### src/rtl/mac_pkg.sv
// Shared definitions for the mac stage and its dot-product sequencer.
// Width default and sequencer state encoding.
package mac_pkg;

  localparam int MAC_W = 32;

  typedef enum logic [2:0] {
    IDLE,
    FETCH,
    ISSUE,
    WAIT,
    DONE
  } mac_dot_seq_state_t;

endpackage

### src/rtl/mac_dot_seq_if.sv
// Command, operand, mac and result channels of mac_dot_seq; slave is the sequencer side.
// The bias channel exists only when MAC_DOT_SEQ_BIAS_EN is defined.
interface mac_dot_seq_if
  import mac_pkg::*;
#(
  parameter int W     = MAC_W,
  parameter int LEN_W = 8
);

  logic [LEN_W-1:0] cmd_len;
  logic             cmd_vld, cmd_rdy;
  logic [W-1:0]     a, b;
  logic             a_vld, a_rdy, b_vld, b_rdy;
  logic [W-1:0]     mac_in0, mac_in1, mac_in2;
  logic             mac_in0_vld, mac_in0_rdy;
  logic             mac_in1_vld, mac_in1_rdy;
  logic             mac_in2_vld, mac_in2_rdy;
  logic [W-1:0]     mac_out0;
  logic             mac_out0_vld, mac_out0_rdy;
  logic [W-1:0]     res;
  logic             res_vld, res_rdy;
  logic             busy;
`ifdef MAC_DOT_SEQ_BIAS_EN
  logic [W-1:0]     bias;
  logic             bias_vld, bias_rdy;
`endif

  modport slave (
`ifdef MAC_DOT_SEQ_BIAS_EN
    input  bias, bias_vld,
    output bias_rdy,
`endif
    input  cmd_len, cmd_vld,
    output cmd_rdy,
    input  a, a_vld, b, b_vld,
    output a_rdy, b_rdy,
    output mac_in0, mac_in0_vld, mac_in1, mac_in1_vld, mac_in2, mac_in2_vld,
    input  mac_in0_rdy, mac_in1_rdy, mac_in2_rdy,
    input  mac_out0, mac_out0_vld,
    output mac_out0_rdy,
    output res, res_vld,
    input  res_rdy,
    output busy
  );

  modport master (
`ifdef MAC_DOT_SEQ_BIAS_EN
    output bias, bias_vld,
    input  bias_rdy,
`endif
    output cmd_len, cmd_vld,
    input  cmd_rdy,
    output a, a_vld, b, b_vld,
    input  a_rdy, b_rdy,
    input  mac_in0, mac_in0_vld, mac_in1, mac_in1_vld, mac_in2, mac_in2_vld,
    output mac_in0_rdy, mac_in1_rdy, mac_in2_rdy,
    output mac_out0, mac_out0_vld,
    input  mac_out0_rdy,
    input  res, res_vld,
    output res_rdy,
    input  busy
  );

endinterface

### src/rtl/mac_dot_seq.sv
// Feeds one a*b+acc term at a time to an external mac: 4 cycles/element, result in cycle 4N+1.
// a/b, mac and res_rdy stalls simply hold the current state; MAC_DOT_SEQ_BIAS_EN adds a bias that seeds acc.
module mac_dot_seq
  import mac_pkg::*;
#(
  parameter int W     = MAC_W,
  parameter int LEN_W = 8
) (
  input  logic         clk,
  input  logic         rst,
  mac_dot_seq_if.slave io
);

  mac_dot_seq_state_t state, state_nxt;

  logic [W-1:0]     acc, a_reg, b_reg, acc_init;
  logic [LEN_W-1:0] n_reg, cnt, cnt_inc;
  logic             sent0, sent1, sent2;
  logic             cmd_go, ab_go, out_go, res_go;
  logic             go0, go1, go2, all_sent;

`ifdef MAC_DOT_SEQ_BIAS_EN
  assign cmd_go   = (state == IDLE) & io.cmd_vld & io.bias_vld;
  assign acc_init = io.bias;
`else
  assign cmd_go   = (state == IDLE) & io.cmd_vld;
  assign acc_init = '0;
`endif

  // A and B only move together, so a lone valid never consumes an operand.
  assign ab_go    = (state == FETCH) & io.a_vld & io.b_vld;
  assign go0      = (state == ISSUE) & ~sent0 & io.mac_in0_rdy;
  assign go1      = (state == ISSUE) & ~sent1 & io.mac_in1_rdy;
  assign go2      = (state == ISSUE) & ~sent2 & io.mac_in2_rdy;
  assign all_sent = (sent0 | go0) & (sent1 | go1) & (sent2 | go2);
  assign out_go   = (state == WAIT) & io.mac_out0_vld;
  assign res_go   = (state == DONE) & io.res_rdy;
  assign cnt_inc  = cnt + LEN_W'(1);

  always_ff @(posedge clk) begin
    if (rst) state <= IDLE;
    else     state <= state_nxt;
  end

  always_comb begin
    state_nxt       = state;
    io.cmd_rdy      = 1'b0;
    io.a_rdy        = 1'b0;
    io.b_rdy        = 1'b0;
    io.mac_in0      = '0;
    io.mac_in1      = '0;
    io.mac_in2      = '0;
    io.mac_in0_vld  = 1'b0;
    io.mac_in1_vld  = 1'b0;
    io.mac_in2_vld  = 1'b0;
    io.mac_out0_rdy = 1'b0;
    io.res          = '0;
    io.res_vld      = 1'b0;
    io.busy         = (state != IDLE);
`ifdef MAC_DOT_SEQ_BIAS_EN
    io.bias_rdy     = 1'b0;
`endif
    case (state)
      IDLE: begin
`ifdef MAC_DOT_SEQ_BIAS_EN
        io.cmd_rdy  = io.cmd_vld & io.bias_vld;
        io.bias_rdy = io.cmd_vld & io.bias_vld;
`else
        io.cmd_rdy  = 1'b1;
`endif
        if (cmd_go) state_nxt = (io.cmd_len != '0) ? FETCH : DONE;
      end
      FETCH: begin
        io.a_rdy = io.a_vld & io.b_vld;
        io.b_rdy = io.a_vld & io.b_vld;
        if (ab_go) state_nxt = ISSUE;
      end
      ISSUE: begin
        io.mac_in0     = a_reg;
        io.mac_in1     = b_reg;
        io.mac_in2     = acc;
        io.mac_in0_vld = ~sent0;
        io.mac_in1_vld = ~sent1;
        io.mac_in2_vld = ~sent2;
        if (all_sent) state_nxt = WAIT;
      end
      WAIT: begin
        io.mac_out0_rdy = 1'b1;
        if (out_go) state_nxt = (cnt_inc == n_reg) ? DONE : FETCH;
      end
      DONE: begin
        io.res     = acc;
        io.res_vld = 1'b1;
        if (res_go) state_nxt = IDLE;
      end
      default: state_nxt = IDLE;
    endcase
  end

  always_ff @(posedge clk) begin
    if (rst) begin
      acc   <= '0;
      cnt   <= '0;
      n_reg <= '0;
      a_reg <= '0;
      b_reg <= '0;
      sent0 <= 1'b0;
      sent1 <= 1'b0;
      sent2 <= 1'b0;
    end else begin
      if (cmd_go) begin
        n_reg <= io.cmd_len;
        acc   <= acc_init;
        cnt   <= '0;
      end
      if (ab_go) begin
        a_reg <= io.a;
        b_reg <= io.b;
      end
      // Channels may accept in different cycles; flags remember which already went.
      if (all_sent) begin
        sent0 <= 1'b0;
        sent1 <= 1'b0;
        sent2 <= 1'b0;
      end else begin
        sent0 <= sent0 | go0;
        sent1 <= sent1 | go1;
        sent2 <= sent2 | go2;
      end
      if (out_go) begin
        acc <= io.mac_out0;
        cnt <= cnt_inc;
      end
    end
  end

endmodule

### src/flat_wrapper.sv
// flat-port wrapper written by rule: the top's interface ports become plain ports
module mac_dot_seq_flat import mac_pkg::*;
#(
  parameter int W     = MAC_W,
  parameter int LEN_W = 8
)
  (clk, rst, io_cmd_len, io_cmd_vld, io_cmd_rdy, io_a, io_a_vld, io_b, io_b_vld, io_a_rdy, io_b_rdy, io_mac_in0, io_mac_in0_vld, io_mac_in1, io_mac_in1_vld, io_mac_in2, io_mac_in2_vld, io_mac_in0_rdy, io_mac_in1_rdy, io_mac_in2_rdy, io_mac_out0, io_mac_out0_vld, io_mac_out0_rdy, io_res, io_res_vld, io_res_rdy, io_busy);
  mac_dot_seq_if #(.W(W), .LEN_W(LEN_W)) io_i ();
  input  logic clk;
  input  logic rst;
  input wire logic [$bits(io_i.cmd_len)-1:0] io_cmd_len;
  input wire logic [$bits(io_i.cmd_vld)-1:0] io_cmd_vld;
  output wire logic [$bits(io_i.cmd_rdy)-1:0] io_cmd_rdy;
  input wire logic [$bits(io_i.a)-1:0] io_a;
  input wire logic [$bits(io_i.a_vld)-1:0] io_a_vld;
  input wire logic [$bits(io_i.b)-1:0] io_b;
  input wire logic [$bits(io_i.b_vld)-1:0] io_b_vld;
  output wire logic [$bits(io_i.a_rdy)-1:0] io_a_rdy;
  output wire logic [$bits(io_i.b_rdy)-1:0] io_b_rdy;
  output wire logic [$bits(io_i.mac_in0)-1:0] io_mac_in0;
  output wire logic [$bits(io_i.mac_in0_vld)-1:0] io_mac_in0_vld;
  output wire logic [$bits(io_i.mac_in1)-1:0] io_mac_in1;
  output wire logic [$bits(io_i.mac_in1_vld)-1:0] io_mac_in1_vld;
  output wire logic [$bits(io_i.mac_in2)-1:0] io_mac_in2;
  output wire logic [$bits(io_i.mac_in2_vld)-1:0] io_mac_in2_vld;
  input wire logic [$bits(io_i.mac_in0_rdy)-1:0] io_mac_in0_rdy;
  input wire logic [$bits(io_i.mac_in1_rdy)-1:0] io_mac_in1_rdy;
  input wire logic [$bits(io_i.mac_in2_rdy)-1:0] io_mac_in2_rdy;
  input wire logic [$bits(io_i.mac_out0)-1:0] io_mac_out0;
  input wire logic [$bits(io_i.mac_out0_vld)-1:0] io_mac_out0_vld;
  output wire logic [$bits(io_i.mac_out0_rdy)-1:0] io_mac_out0_rdy;
  output wire logic [$bits(io_i.res)-1:0] io_res;
  output wire logic [$bits(io_i.res_vld)-1:0] io_res_vld;
  input wire logic [$bits(io_i.res_rdy)-1:0] io_res_rdy;
  output wire logic [$bits(io_i.busy)-1:0] io_busy;
  assign io_i.cmd_len = io_cmd_len;
  assign io_i.cmd_vld = io_cmd_vld;
  assign io_cmd_rdy = io_i.cmd_rdy;
  assign io_i.a = io_a;
  assign io_i.a_vld = io_a_vld;
  assign io_i.b = io_b;
  assign io_i.b_vld = io_b_vld;
  assign io_a_rdy = io_i.a_rdy;
  assign io_b_rdy = io_i.b_rdy;
  assign io_mac_in0 = io_i.mac_in0;
  assign io_mac_in0_vld = io_i.mac_in0_vld;
  assign io_mac_in1 = io_i.mac_in1;
  assign io_mac_in1_vld = io_i.mac_in1_vld;
  assign io_mac_in2 = io_i.mac_in2;
  assign io_mac_in2_vld = io_i.mac_in2_vld;
  assign io_i.mac_in0_rdy = io_mac_in0_rdy;
  assign io_i.mac_in1_rdy = io_mac_in1_rdy;
  assign io_i.mac_in2_rdy = io_mac_in2_rdy;
  assign io_i.mac_out0 = io_mac_out0;
  assign io_i.mac_out0_vld = io_mac_out0_vld;
  assign io_mac_out0_rdy = io_i.mac_out0_rdy;
  assign io_res = io_i.res;
  assign io_res_vld = io_i.res_vld;
  assign io_i.res_rdy = io_res_rdy;
  assign io_busy = io_i.busy;
  mac_dot_seq #(.W(W), .LEN_W(LEN_W)) u_core (.clk(clk), .rst(rst), .io(io_i));
endmodule
### config.mk
export PLATFORM = asap7
export DESIGN_NAME = mac_dot_seq_flat
export DESIGN_NICKNAME = d
export VERILOG_FILES = /design/src/rtl/mac_pkg.sv /design/src/rtl/mac_dot_seq_if.sv /design/src/rtl/mac_dot_seq.sv /design/src/flat_wrapper.sv
export SDC_FILE = /design/constraint.sdc
export NUM_CORES = 1
export LEC_CHECK = 0
export ABC_AREA = 1
export BUFFER_PORTS_ARGS = -buffer_cell BUFx2_ASAP7_75t_R
export CORE_MARGIN = 2.5
export CORE_UTILIZATION = 51
export CORNER = BC
export DETAILED_ROUTE_END_ITERATION = 7
export HOLD_SLACK_MARGIN = 2.0
export PLACE_DENSITY = 0.89
export SYNTH_ARGS = -nofsm -noshare
export SYNTH_HDL_FRONTEND = slang
export SYNTH_SLANG_ARGS = --single-unit
### constraint.sdc
# times in ps, capacitances in fF
create_clock -name clk -period 260 [get_ports clk]
set_clock_uncertainty 15 [all_clocks]
set_input_delay 0 -clock clk [delete_from_list [all_inputs] [get_ports clk]]
set_output_delay 0 -clock clk [all_outputs]
set_load 5 [all_outputs]
### asap7_excerpts/config.mk
# From asap7/config.mk (excerpt)
# The design's config.mk overrides what is set with ?=.
export DONT_USE_CELLS          = *x1p*_ASAP7* *xp*_ASAP7*
export DONT_USE_CELLS          += SDF* ICG*
export IO_PLACER_H             ?= M4
export IO_PLACER_V             ?= M5
export PLACE_DENSITY ?= 0.60
export MIN_ROUTING_LAYER       ?= M2
export MIN_CLK_ROUTING_LAYER   ?= M4
export MAX_ROUTING_LAYER       ?= M7
### asap7_excerpts/tech.lef
# From asap7/lef/asap7_tech_1x_201209.lef (excerpt)
LAYER M1
  TYPE ROUTING ;
  DIRECTION VERTICAL ;
  PITCH 0.036 ;
  WIDTH 0.018 ;
END M1
LAYER M2
  TYPE ROUTING ;
  DIRECTION HORIZONTAL ;
  WIDTH 0.018 ;
  PITCH 0.045 0.036 ;
END M2
LAYER M3
  TYPE ROUTING ;
  DIRECTION VERTICAL ;
  PITCH 0.036 ;
  WIDTH 0.018 ;
END M3
LAYER M4
  TYPE ROUTING ;
  DIRECTION HORIZONTAL ;
  PITCH 0.048 ;
  WIDTH 0.024 ;
END M4
LAYER M5
  TYPE ROUTING ;
  DIRECTION VERTICAL ;
  PITCH 0.048 ;
  WIDTH 0.024 ;
END M5
LAYER M6
  TYPE ROUTING ;
  DIRECTION HORIZONTAL ;
  PITCH 0.064 ;
  WIDTH 0.032 ;
END M6
LAYER M7
  TYPE ROUTING ;
  DIRECTION VERTICAL ;
  PITCH 0.064 ;
  WIDTH 0.032 ;
  TYPE ROUTING ;
  DIRECTION VERTICAL ;
END M7
# From asap7/lef/asap7sc7p5t_28_R_1x_220121a.lef (excerpt)
SITE asap7sc7p5t
  CLASS CORE ;
  SIZE 0.054 BY 0.270 ;
END asap7sc7p5t
### asap7_excerpts/setRC.tcl
# From asap7/setRC.tcl (excerpt)
# kohm/um and fF/um, for estimates until the routed wires are extracted.
set_layer_rc -layer M2 -resistance 4.62311E-02 -capacitance 1.84542E-01
set_layer_rc -layer M3 -resistance 3.63251E-02 -capacitance 1.53955E-01
set_layer_rc -layer M4 -resistance 2.03083E-02 -capacitance 1.89434E-01
set_layer_rc -layer M5 -resistance 1.93005E-02 -capacitance 1.71593E-01
set_layer_rc -layer M6 -resistance 1.18619E-02 -capacitance 1.76146E-01
set_layer_rc -layer M7 -resistance 1.25311E-02 -capacitance 1.47030E-01
set_wire_rc -signal -resistance 3.23151E-02 -capacitance 1.73323E-01
set_wire_rc -clock -resistance 5.13971E-02 -capacitance 1.44549E-01
### asap7_excerpts/cells.lib
/* An excerpt, not the whole library; the values are those that the flow read. Cells: for some kinds
   of gate, the type with the most total area after synthesis of run 1. Some cells of the worst
   setup path after layout of run 1 are included. Some of that path's arcs have their delay table,
   in full. All files have the units and conditions of the first. Other cells, attributes and tables
   are omitted. */
/* asap7/lib/NLDM/asap7sc7p5t_INVBUF_RVT_FF_nldm_220122.lib.gz */
library (asap7sc7p5t_INVBUF_RVT_FF_nldm_211120) {
  delay_model : table_lookup;
  capacitive_load_unit (1,ff);
  leakage_power_unit : "1pW";
  time_unit : "1ps";
  voltage_unit : "1V";
  input_threshold_pct_fall : 50;
  input_threshold_pct_rise : 50;
  nom_temperature : 0;
  nom_voltage : 0.77;
  output_threshold_pct_fall : 50;
  output_threshold_pct_rise : 50;
  slew_lower_threshold_pct_fall : 10;
  slew_lower_threshold_pct_rise : 10;
  slew_upper_threshold_pct_fall : 90;
  slew_upper_threshold_pct_rise : 90;
  operating_conditions (PVT_0P77V_0C) {
    process : 1;
    temperature : 0;
    voltage : 0.77;
  }
  lu_table_template (delay_template_7x7_x1) {
    variable_1 : input_net_transition;
    variable_2 : total_output_net_capacitance;
  }
  cell (BUFx8_ASAP7_75t_R) {
    area : 0.17496;
    pin (Y) {
      direction : output;
      function : "A";
      max_capacitance : 368.64;
      timing () {
        related_pin : "A";
        timing_sense : positive_unate;
        timing_type : combinational;
        cell_fall (delay_template_7x7_x1) {
          index_1 ("5, 10, 20, 40, 80, 160, 320");
          index_2 ("5.76, 11.52, 23.04, 46.08, 92.16, 184.32, 368.64");
          values ( \
            "18.1055, 20.7178, 25.0159, 32.523, 46.5829, 74.1905, 129.203", \
            "19.7393, 22.3462, 26.6507, 34.1545, 48.2305, 75.8333, 130.846", \
            "23.2277, 25.8247, 30.1336, 37.6486, 51.6486, 79.2662, 134.307", \
            "29.3125, 31.971, 36.2929, 43.7875, 57.8908, 85.4002, 140.287", \
            "37.9564, 40.807, 45.355, 53.0914, 67.1918, 94.517, 149.637", \
            "49.9971, 53.1634, 58.0961, 66.1311, 80.415, 107.913, 162.925", \
            "66.836, 70.3008, 75.7844, 84.4872, 98.9557, 126.451, 181.287" \
          );
        }
      }
    }
    pin (A) {
      direction : input;
      capacitance : 0.938203;
    }
  }
}
/* asap7/lib/NLDM/asap7sc7p5t_OA_RVT_FF_nldm_211120.lib.gz */
library (asap7sc7p5t_OA_RVT_FF_nldm_211120) {
  cell (OA211x2_ASAP7_75t_R) {
    area : 0.11664;
    leakage_power () {
      value : 109.87;
    }
    pin (Y) {
      direction : output;
      function : "(A1 * B * C) + (A2 * B * C)";
      max_capacitance : 92.16;
    }
    pin (A1) {
      direction : input;
      capacitance : 0.541166;
    }
    pin (A2) {
      direction : input;
      capacitance : 0.570419;
    }
    pin (B) {
      direction : input;
      capacitance : 0.437017;
    }
    pin (C) {
      direction : input;
      capacitance : 0.447261;
    }
  }
}
/* asap7/lib/NLDM/asap7sc7p5t_SIMPLE_RVT_FF_nldm_211120.lib.gz */
library (asap7sc7p5t_SIMPLE_RVT_FF_nldm_250407) {
  lu_table_template (delay_template_7x7) {
    variable_1 : input_net_transition;
    variable_2 : total_output_net_capacitance;
  }
  cell (AND2x2_ASAP7_75t_R) {
    area : 0.08748;
    cell_leakage_power : 91.3895;
    leakage_power () {
      value : 91.3895;
    }
    pin (Y) {
      direction : output;
      function : "(A * B)";
      max_capacitance : 92.16;
    }
    pin (A) {
      direction : input;
      capacitance : 0.565527;
    }
    pin (B) {
      direction : input;
      capacitance : 0.577011;
    }
  }
  cell (NOR2x1_ASAP7_75t_R) {
    area : 0.08748;
    pin (Y) {
      direction : output;
      function : "(!A * !B)";
      max_capacitance : 46.08;
      timing () {
        related_pin : "B";
        timing_sense : negative_unate;
        timing_type : combinational;
        cell_rise (delay_template_7x7) {
          index_1 ("5, 10, 20, 40, 80, 160, 320");
          index_2 ("0.72, 1.44, 2.88, 5.76, 11.52, 23.04, 46.08");
          values ( \
            "5.97304, 7.93538, 11.7201, 19.1487, 33.8854, 63.3077, 122.093", \
            "7.35075, 9.4301, 13.2457, 20.7021, 35.4657, 64.9064, 123.721", \
            "9.11875, 11.9025, 16.3684, 23.8618, 38.6546, 68.128, 126.977", \
            "11.4874, 15.1058, 20.9371, 30.0901, 45.1159, 74.5354, 133.43", \
            "14.5919, 19.3293, 27.0275, 39.0425, 57.5385, 87.6138, 146.398", \
            "18.7822, 24.9336, 34.8863, 50.7146, 75.1764, 112.421, 172.605", \
            "24.3169, 32.3296, 45.2711, 65.9873, 98.0907, 147.468, 222.148" \
          );
        }
      }
    }
    pin (A) {
      direction : input;
      capacitance : 1.08944;
    }
    pin (B) {
      direction : input;
      capacitance : 1.10419;
    }
  }
}
/* asap7/lib/NLDM/asap7sc7p5t_SEQ_RVT_FF_nldm_220123.lib */
library (asap7sc7p5t_SEQ_RVT_FF_nldm_220123) {
  cell (DFFHQNx1_ASAP7_75t_R) {
    area : 0.2916;
    leakage_power () {
      value : 150.698;
    }
    pin (QN) {
      direction : output;
      function : "IQN";
      max_capacitance : 46.08;
    }
    pin (CLK) {
      direction : input;
      capacitance : 0.52201;
    }
    pin (D) {
      direction : input;
      capacitance : 0.62135;
    }
    ff (IQN,IQNN) {
      clocked_on : "CLK";
      next_state : "!D";
    }
  }
}
Use of the excerpt's cells after synthesis of run 1
- instances and area (library cell ; count ; area (um^2)):
    DFFHQNx1 ; 118 ; 34.409
    AND2x2 ; 113 ; 9.885
    OA211x2 ; 73 ; 8.515
    NOR2x1 ; 80 ; 6.998
    other types (24) ; 302 ; 26.448
    all cells ; 686 ; 86.255

Slew, load and delay along the final worst setup path of run 1
With extracted wires. A load is pins plus wire; the timer also models wire resistance, so a delay can differ from the table's value at that load.
- kind: reg-to-output
- launch clock arrival: 60.3 ps
- arc by arc (library cell ; arc ; edges ; input wire delay (ps) ; input slew (ps) ; fanout ; output load (fF) ; arc delay (ps) ; output arrival (ps)):
    DFFHQNx1 ; CLK -> QN ; rise -> fall ; 0.0 ; 10.8 ; 2 ; 1.77 ; 38.8 ; 99.1
    INVx1 ; A -> Y ; fall -> rise ; 0.1 ; 19.3 ; 3 ; 3.67 ; 17.8 ; 117.0
    AND3x4 ; A -> Y ; rise -> rise ; 0.3 ; 26.1 ; 6 ; 5.31 ; 26.7 ; 143.9
    INVx2 ; A -> Y ; rise -> fall ; 0.2 ; 14.6 ; 3 ; 3.58 ; 9.5 ; 153.5
    BUFx8 ; A -> Y ; fall -> fall ; 0.4 ; 12.7 ; 41 ; 54.71 ; 25.4 ; 179.3
    NOR2x1 ; B -> Y ; fall -> rise ; 31.4 ; 104.0 ; 1 ; 1.80 ; 23.0 ; 233.8
    BUFx2 ; A -> Y ; rise -> rise ; 0.3 ; 31.4 ; 1 ; 5.94 ; 25.5 ; 259.5
- data arrival time: 260.4 ps
- required time: 245.0 ps
- path slack: -15.4 ps

==> metrics.csv, run 1 <==
metric,value,unit
CP max FO,41,
fillers,464,
share of the synthesized area in the top cell type,39.9,%
PortBufs,250,
synth top area cells,"DFFHQNx1 (40%), AND2x2 (11%), OA211x2 (9.9%)",
Final GP Congestion,0.556,
Post-Place Cells,988,
Layout Nets,1481,
clock buffer depth,2,
wire per inst,2.52,um
clk sinks,118,
final period utilization,106,%
CTS tree,built,
DRT iter0 DRCs,297,
final setup TNS,-121,ps
NetSw,916,uW
"Distinct cells, synth",28,
fin crit period,275,ps
fin area,144,um^2
first-pass GRT wire length,4.24,mm
async set or reset register ratio after synthesis,0,%
Mean Syn Cell Area,0.126,um^2
pre-CTS WS,29.3,ps
cell taking the most area after synthesis,DFFHQNx1,
"Net Count, Synth",800,
synth cell count leaders,"DFFHQNx1 (118), AND2x2 (113), NAND2x1 (82)",
H-tree Lvls,4,
"count leader, synth",DFFHQNx1,
Setup WS post-layout,-15.4,ps
final wirelength,3.71,mm
Ant. Diodes,0,
"Reg clk slew, reported paths",12,ps
static leakage,93.9,nW
failing checks,"hold timing, setup timing",
pin count of the biggest net entering global routing,78,
Hold WS,-24.1,ps
Worst setup SP type,register,
CTS root buf,BUFx4,
fin cells,1474,
Mapped Cells,686,
Site Rows,47,
total grt overflow,0,
"FF+latch count, synth",118,
Critical Path AT,260,ps
Antenna Nets Post-Route,0,
Max-Cap Viols,0,
Flop pwr share,33.1,%
"Top FF cell, synth",DFFHQNx1,
total power,2.79,mW
number of vias per cell,6.75,
"Slew Viols, Final",0,
DRT Pass-1 Iters,4,
sw frac,32.8,%
Reg area,34.4,um^2
WP data required,245,ps
hpwl dp,1.79,mm
P_int,1.88,mW
via count,9955,
DRC viols,0,
share of layout cells above drive strength 1,69.7,%
"Clk Latency, worst-skew pair",61,ps
combinational share of power,34.2,%
vias in the first global route,7646,
FMAX,3.63,GHz
Die Area,324,um^2
path category of the worst min-delay check,in -> reg,
post-synthesis sequential area ratio,39.9,%
crit end category,output pin,
mapped cell area,86.3,um^2
core area,164,um^2
clock power share,32.7,%
Ys Warns,1,
area of the multi-input gates,44.5,um^2
power density cells,19500,mW/mm^2
Die H,18.0,um
Worst slew margin,66.3,%
Max VDD drop,8.37,mV
total track usage,10.4,%
Final Hold Vio Count,36,
Placement Cell Area,104,um^2
status,"complete, but fails checks",
DIE WIDTH,18.0,um
Setup CP Type,reg -> out,
I/O Pins,251,
Slew @ Worst Pin,108,ps
CTS buffer count,17,
Final setup viols,24,
Layout Area Growth over Synthesis,66.4,%
initial core utilization,52.4,%
[cell type report]
class                           count  area share [%]
Timing Repair Buffer              719            36.9
Inverter                           68            2.14
Tap cell                           94            1.91
Multi-Input combinational cell    443            31.0
Sequential cell                   118            24.0
Clock buffer                       25            3.72
Clock inverter                      7           0.406
[through the flow]
stage          utilization [%]  hold WS, ps
2_1_floorplan                -        -20.3
3_3_place_gp              63.4        -2.76
3_5_place_dp              63.4        -2.80
4_1_cts                   76.2        -56.0
5_1_grt                   87.3        -25.4
6_report                  87.3        -24.1
[cell families after synthesis]
logic type / Yosys count / synth area share (%)
flip-flops: 118 / 39.9
buffers and inverters: 125 / 8.76
AND/OR/NAND/NOR: 297 / 31.2
XOR/XNOR: 10 / 1.88
AO/OA/AOI/OAI: 136 / 18.3
[routing by layer]
| metal | share of wire [%] | routed length (um) | global-route usage, % | up-vias |
|---|---|---|---|---|
| M4 | 19 | 706 | 8.29 | 187 |
| M2 | 29 | 1090 | 19.9 | 5002 |
| M7 | 0 | 0 | 0 | - |
| M3 | 45 | 1670 | 19.0 | 1153 |
| M5 | 6.7 | 248 | 3.93 | 0 |
| M1 | - | - | - | 3613 |
| M6 | 0 | 0 | 0 | 0 |
[power by group through the flow]
stage          Sequential (mW)  Combinational, mW  Clock [mW]
6_report                 0.925              0.955       0.912
5_1_grt                  0.926              0.983       0.931
4_1_cts                  0.912              0.795       0.906
3_5_place_dp             0.933              0.685           0
3_3_place_gp             0.931              0.681           0
2_1_floorplan            0.926              0.600           0
[worst max-delay path: stages (launching register included)]
cell and delay, ps:
DFFHQNx1 39, INVx1 18, AND3x4 27, INVx2 9, BUFx8 25, NOR2x1 23, BUFx2 25
[worst paths after layout]
check | start | to | slack (ps) | cells after the start
max | u_core.state[1] | io_mac_in1[17] | -15 | 6
min | io_mac_out0[20] | u_core.acc[20] | -24 | 5
max reg2reg | u_core.state[0] | u_core.a_reg[0] | 3 | 8
min reg2reg | u_core.acc[2] | u_core.acc[2] | 43 | 3
[timing repair]
action                     in CTS  in global routing
setup endpoints to repair      38                 58
hold buffers                  207                246
hold endpoints to repair      118                118
resized for setup               2                  3
pin swaps                       0                  0
setup buffers                   0                  1
[cells in the final DEF (no fill, tap or decap), types with 2 or more instances in the layout]
cell / n
OA211x2: 73
AO21x1: 4
INVx1: 62
NAND3x1: 7
AND2x2: 113
OAI21x1: 11
XNOR2x2: 2
NOR2x1: 79
OR4x1: 2
BUFx4f: 3
BUFx3: 12
AO22x1: 2
AND3x1: 4
AO32x1: 39
XOR2x2: 7
NAND2x1: 82
NOR2x2: 3
NOR3x1: 2
AOI21x1: 6
NAND2x2: 2
INVx3: 6
BUFx6f: 3
DFFHQNx1: 117
BUFx24: 3
INVx2: 5
BUFx10: 16
BUFx2: 704
No activity file was read; power rests on OpenSTA's default activity.
==> run 2: changes to the inputs <==
--- a/config.mk
+++ b/config.mk
@@ -5,7 +5,6 @@
 export SDC_FILE = /design/constraint.sdc
 export NUM_CORES = 1
 export LEC_CHECK = 0
-export ABC_AREA = 1
 export BUFFER_PORTS_ARGS = -buffer_cell BUFx2_ASAP7_75t_R
 export CORE_MARGIN = 2.5
 export CORE_UTILIZATION = 51
==> run 2 against run 1 <==
Against the previous run:
- die area down 1.3%
- worst setup slack better by 16 ps
- the flow finishes with violations (hold timing)
- wire length up 2.8%
- combinational power down 11%
- highest routed layer unchanged
- global-route usage up 0.47 points
- cell count down 2.0%
- maximum frequency up 6.2%
- sequential share of layout area up 0.34 points
- non-clock buffer count down 9
- critical path depth up 2
- first-iteration DRC count up 8.8%
==> metrics.csv, run 2 <==
metric,value,unit,change
final wirelength,3.81,mm,was 3.71 mm
via count,10065,,"was 9,955"
Ys Warns,1,,unchanged
Hold WS,-20.1,ps,was -24.1 ps
clock buffer depth,2,,unchanged
Mapped Cells,669,,was 686
CP max FO,34,,was 41
path category of the worst min-delay check,in -> reg,,unchanged
Die Area,320,um^2,was 324 um^2
Antenna Nets Post-Route,0,,unchanged
total track usage,10.8,%,was 10.4%
Final GP Congestion,0.566,,was 0.556
Worst slew margin,57.8,%,was 66.3%
Layout Nets,1453,,"was 1,481"
"Distinct cells, synth",34,,was 28
core area,159,um^2,was 164 um^2
failing checks,hold timing,,"was hold timing, setup timing"
DRT Pass-1 Iters,4,,unchanged
share of layout cells above drive strength 1,67.7,%,was 69.7%
H-tree Lvls,4,,unchanged
"count leader, synth",DFFHQNx1,,unchanged
mapped cell area,84.7,um^2,was 86.3 um^2
hpwl dp,1.89,mm,was 1.79 mm
CTS root buf,BUFx4,,unchanged
fillers,450,,was 464
wire per inst,2.64,um,was 2.52 um
Hold Crit Depth,5,,unchanged
synth cell count leaders,"DFFHQNx1 (118), NOR2x1 (100), NAND2x1 (81)",,"was DFFHQNx1 (118), AND2x2 (113), NAND2x1 (82)"
Layout Area Growth over Synthesis,67.2,%,was 66.4%
PortBufs,250,,unchanged
fin cells,1444,,"was 1,474"
"Top FF cell, synth",DFFHQNx1,,unchanged
power density cells,19300,mW/mm^2,"was 19,500 mW/mm^2"
Max VDD drop,6.61,mV,was 8.37 mV
pin count of the biggest net entering global routing,72,,was 78
status,"complete, but fails checks",,unchanged
Worst Reg-to-Reg Cells,8,,unchanged
CTS tree,built,,unchanged
first-pass GRT wire length,4.35,mm,was 4.24 mm
initial core utilization,53.3,%,was 52.4%
cell taking the most area after synthesis,DFFHQNx1,,unchanged
post-synthesis sequential area ratio,40.6,%,was 39.9%
Mean Syn Cell Area,0.127,um^2,was 0.126 um^2
Max-Cap Viols,0,,unchanged
crit end category,register,,was output pin
static leakage,93.4,nW,was 93.9 nW
Final Hold Vio Count,52,,was 36
Ant. Diodes,0,,unchanged
largest family of logic cells by synthesized area,simple AND/OR/NAND/NOR gates,,unchanged
"FF+latch count, synth",118,,unchanged
DRC viols,0,,unchanged
total grt overflow,0,,unchanged
final setup TNS,0,ps,was -121 ps
vias in the first global route,7662,,"was 7,646"
CTS buffer count,17,,unchanged
"Clk Latency, worst-skew pair",62,ps,was 61 ps
async set or reset register ratio after synthesis,0,%,unchanged
Worst setup SP type,register,,unchanged
Slew @ Worst Pin,135,ps,was 108 ps
area share of xor/xnor cells in the synthesized design,1.53,%,was 1.88%
"Reg clk slew, reported paths",13,ps,was 12 ps
DIE WIDTH,17.9,um,was 18.0 um
clk sinks,118,,unchanged
Post-Place Cells,970,,was 988
total power,2.73,mW,was 2.79 mW
"Core Util, Final",89.1,%,was 87.3%
post-synthesis simple-gate area fraction,30.0,%,was 31.2%
"Net Count, Synth",783,,was 800
most frequent cells in the layout,"BUFx2 (693), DFFHQNx1 (115), NOR2x1 (100)",,"was BUFx2 (704), DFFHQNx1 (117), AND2x2 (113)"
DRT iter0 DRCs,323,,was 297
post-synthesis adder-cell area fraction,0,%,unchanged
Site Rows,46,,was 47
WP data required,301,ps,was 245 ps
number of vias per cell,6.97,,was 6.75
share of the synthesized area in the top cell type,40.6,%,was 39.9%
Final setup viols,0,,was 24
final period utilization,99.7,%,was 106%
fin crit period,259,ps,was 275 ps
"most common cell after layout, fill and taps aside",BUFx2,,unchanged
"Slew Viols, Final",0,,unchanged
Die H,17.9,um,was 18.0 um
I/O Pins,251,,unchanged
Critical Path AT,301,ps,was 260 ps
synth top area cells,"DFFHQNx1 (41%), NOR2x1 (10%), OA211x2 (10%)",,"was DFFHQNx1 (40%), AND2x2 (11%), OA211x2 (9.9%)"
FMAX,3.86,GHz,was 3.63 GHz
Compound-Gate Fraction of Synth Area,19.4,%,was 18.3%
Setup CP Type,reg -> reg,,was reg -> out
-- run 2: cell types whose count changed after synthesis, moves of 8 or more --
cell / delta
NOR2x1: +20
AND2x2: -40
AO21x1: +13
OAI21x1: -9
BUFx2: +9
BUFx3: -9
OR3x1: +8
INVx1: -11
-- run 2: power by group --
group	total [mW]	internal (mW)	switching (mW)
sequential	0.900	0.823	0.0772
clock	0.978	0.622	0.356
combinational	0.852	0.408	0.444
-- run 2: final cells by class --
type                    count  area (um^2)  share of cell area [%]
clock buffers              23         5.42                    3.83
multi-input cells         437         43.3                    30.6
inverters                  55         2.45                    1.73
repair buffers            710         52.5                    37.1
flip-flops and latches    118         34.5                    24.3
clock inverters             9        0.860                   0.607
well taps                  92         2.68                    1.89
-- run 2: worst paths after layout --
path / end / slack (ps) / startpoint
max: u_core.acc[11] / 0.7 / u_core.state[0]
min: u_core.a_reg[4] / -20 / io_a[4]
max reg2reg: u_core.acc[11] / 0.7 / u_core.state[0]
min reg2reg: u_core.sent2 / 36 / u_core.sent2
-- run 2: layer usage --
layer  routed length, um  vias to the layer above  part of all wire, %  global-route usage, %
M6                     0                        0                    0                      0
M2                  1100                     5147                   29                   20.5
M1                     -                     3574                    -                      -
M3                  1830                     1122                   48                   21.1
M5                   289                        0                  7.6                   4.46
M7                     0                        -                    0                      0
M4                   592                      222                   16                   6.92
-- run 2: cell families (layout without fill, tap and decap cells) --
kind of cell              Yosys count  in the layout
buffers and inverters             114            797
xor gates and xnor gates            8              8
AOI/OAI and AO/OA                 144            144
and+or+nand+nor                   285            285
DFF                               118            118
-- run 2: critical path, cell delays in order, from the launching register on --
cell and delay [ps]:
DFFHQNx2 50, INVx2 19, AND3x1 31, NAND2x1 21, AND2x4 32, AO32x1 33, BUFx2 15, AND2x2 14
BUFx2 13
-- run 2: timing repair --
item,CTS,global route
setup endpoints to repair,32,80
pin swaps,0,0
gates resized for setup,1,6
endpoints found under the hold margin,118,111
setup buffers,0,0
hold buffers,201,241
-- run 2: stage by stage --
stage	cell area (um^2)	worst slack, ps
after detailed placement	103	29.9
after floorplan	84.7	42.3
after CTS	124	1.51
final	142	0.749
after global routing	142	-4.13
after global placement	103	32.1
==> run 3: changes to the inputs <==
--- a/config.mk
+++ b/config.mk
@@ -11,7 +11,7 @@
 export CORNER = BC
 export DETAILED_ROUTE_END_ITERATION = 7
 export HOLD_SLACK_MARGIN = 2.0
-export PLACE_DENSITY = 0.89
+export PLACE_DENSITY = 0.8
 export SYNTH_ARGS = -nofsm -noshare
 export SYNTH_HDL_FRONTEND = slang
 export SYNTH_SLANG_ARGS = --single-unit
==> run 3 against run 2 <==
Against the previous run:
- the flow still finishes with violations (hold timing)
- global-route usage fell by 0.14 points
- critical path type unchanged
- worst setup slack barely moved
- clock-buffer cell count rose by 3
- via count fell by 1.8%
- sequential share of layout area rose by 0.080 points
- critical path depth did not move
- core utilization fell by 0.29 points
- design area fell by 0.33%
- hold slack got worse by 3.8 ps
- cell count rose by 0.62%
==> metrics.csv, run 3 (synthesis results as in run 2) <==
metric,value,unit,change
Hold WS,-23.8,ps,was -20.1 ps
core area,159,um^2,unchanged
initial core utilization,53.3,%,unchanged
reg2reg end,u_core.acc[15],,was u_core.acc[11]
total power,2.58,mW,was 2.73 mW
Final Hold Vio Count,39,,was 52
clock buffer depth,2,,unchanged
"Reg clk slew, reported paths",11,ps,was 13 ps
M4 Use GR,6.23,%,was 6.92%
Max VDD drop,7.90,mV,was 6.61 mV
share of layout cells above drive strength 1,68.0,%,was 67.7%
crit end category,register,,unchanged
wire per inst,2.58,um,was 2.64 um
FF-to-FF Start,u_core.state[1],,was u_core.state[0]
first-pass GRT wire length,4.35,mm,about the same
global routing's busiest layer,M2,,was M3
Worst slew margin,66.8,%,was 57.8%
unrepaired setup endpoints after global routing,true,,
status,"complete, but fails checks",,unchanged
fin cells,1453,,"was 1,444"
vias in the first global route,7970,,"was 7,662"
Layout Area Growth over Synthesis,66.7,%,was 67.2%
total track usage,10.7,%,was 10.8%
I/O Pins,251,,unchanged
CP max FO,34,,unchanged
CP startpoint,u_core.state[1],,was u_core.state[0]
via count,9883,,"was 10,065"
Site Rows,46,,unchanged
Final GP Congestion,0.570,,was 0.566
Worst R2R Setup Slack,0.7,ps,about the same
PortBufs,250,,unchanged
Final setup viols,0,,unchanged
final setup TNS,0,ps,unchanged
Critical Path AT,299,ps,was 301 ps
power density cells,18300,mW/mm^2,"was 19,300 mW/mm^2"
final period utilization,99.7,%,about the same
fin crit period,259,ps,about the same
CTS buffer count,17,,unchanged
Die Area,320,um^2,unchanged
failing checks,hold timing,,unchanged
CTS tree,built,,unchanged
DRT Pass-1 Iters,4,,unchanged
Setup CP Type,reg -> reg,,unchanged
CTS root buf,BUFx4,,unchanged
number of vias per cell,6.80,,was 6.97
total grt overflow,0,,unchanged
Slew @ Worst Pin,106,ps,was 135 ps
"Slew Viols, Final",0,,unchanged
Ant. Diodes,0,,unchanged
Layout Nets,1462,,"was 1,453"
Max-Cap Viols,0,,unchanged
DIE WIDTH,17.9,um,unchanged
most frequent cells in the layout,"BUFx2 (699), DFFHQNx1 (115), NOR2x1 (100)",,"was BUFx2 (693), DFFHQNx1 (115), NOR2x1 (100)"
Antenna Nets Post-Route,0,,unchanged
path category of the worst min-delay check,in -> reg,,unchanged
FMAX,3.86,GHz,about the same
WP data required,300,ps,was 301 ps
Die H,17.9,um,unchanged
Worst setup SP type,register,,unchanged
Post-Place Cells,970,,unchanged
Worst Reg-to-Reg Cells,8,,unchanged
grt M2 use,20.3,%,was 20.5%
H-tree Lvls,4,,unchanged
final wirelength,3.74,mm,was 3.81 mm
"most common cell after layout, fill and taps aside",BUFx2,,unchanged
static leakage,92.4,nW,was 93.4 nW
Placement Cell Area,103,um^2,about the same
fin area,141,um^2,was 142 um^2
pin count of the biggest net entering global routing,62,,was 72
clk sinks,118,,unchanged
M3 Track Usage GR,20.3,%,was 21.1%
crit path to,u_core.acc[15],,was u_core.acc[11]
DRT iter0 DRCs,319,,was 323
hpwl dp,1.89,mm,about the same
DRC viols,0,,unchanged
"Clk Latency, worst-skew pair",61,ps,was 62 ps
==> run 3: cell types whose count changed in the layout (fill, tap and decap cells not counted), sizes merged <==
cell	before	now
INV	64	61
BUF	733	745
==> run 3: critical path: stages, from the launching register on <==
cell and delay (ps):
DFFHQNx2 52, INVx1 19, AND3x1 32, NAND2x1 22, AND2x4 35, AO32x1 31
BUFx2 14, AND2x2 13, BUFx2 14
==> run 3: stage by stage <==
| stage | setup WS, ps | util (%) |
|---|---|---|
| floorplan | 42.3 | - |
| CTS | 2.60 | 77.5 |
| finish | 0.707 | 88.8 |
| detailed placement | 29.3 | 64.7 |
| global route | -3.77 | 88.8 |
| global placement | 34.6 | 64.7 |
==> run 3: metal layers <==
| metal | wire length [um] | part of all wire (%) | vias up |
|---|---|---|---|
| M1 | - | - | 3591 |
| M2 | 1090 | 29 | 5040 |
| M3 | 1850 | 49 | 1035 |
| M4 | 528 | 14 | 213 |
| M5 | 264 | 7.1 | 4 |
| M6 | 7 | 0.19 | 0 |
| M7 | 0 | 0 | - |
==> run 3: power breakdown <==
group / leakage [nW] / internal, mW / switching (mW)
registers: 19.5 / 0.824 / 0.0807
clock network: 4.68 / 0.505 / 0.308
logic: 68.2 / 0.423 / 0.444
==> run 3: how the worst min path moves through the flow <==
| stage | cells past startpoint | slack, ps | endpoint | from |
|---|---|---|---|---|
| global placement | 2 | 7 | u_core.cnt[7] | rst |
| finish | 5 | -24 | u_core.acc[3] | io_mac_out0[3] |
| floorplan | 1 | -4 | u_core.a_reg[0] | io_a[0] |
| detailed placement | 2 | 7 | u_core.cnt[4] | rst |
| global route | 5 | -27 | u_core.acc[3] | io_mac_out0[3] |
| CTS | 2 | -56 | u_core.a_reg[25] | io_a[25] |
==> run 3: cell type report <==
cell class	instances	area, um^2
clock inverter	6	0.437
sequential	118	34.5
fill	487	17.8
tap	92	2.68
multi-input combinational	437	43.3
inverter	55	2.45
timing repair buffer	719	53.1
clock buffer	26	4.71
==> run 3: what timing repair did <==
| action | CTS | global route |
|---|---|---|
| pin swaps | 1 | 1 |
| endpoints found under the setup margin | 94 | 79 |
| resized for setup | 3 | 5 |
| setup buffers | 3 | 3 |
| hold endpoints to repair | 118 | 110 |
| hold buffers | 202 | 243 |
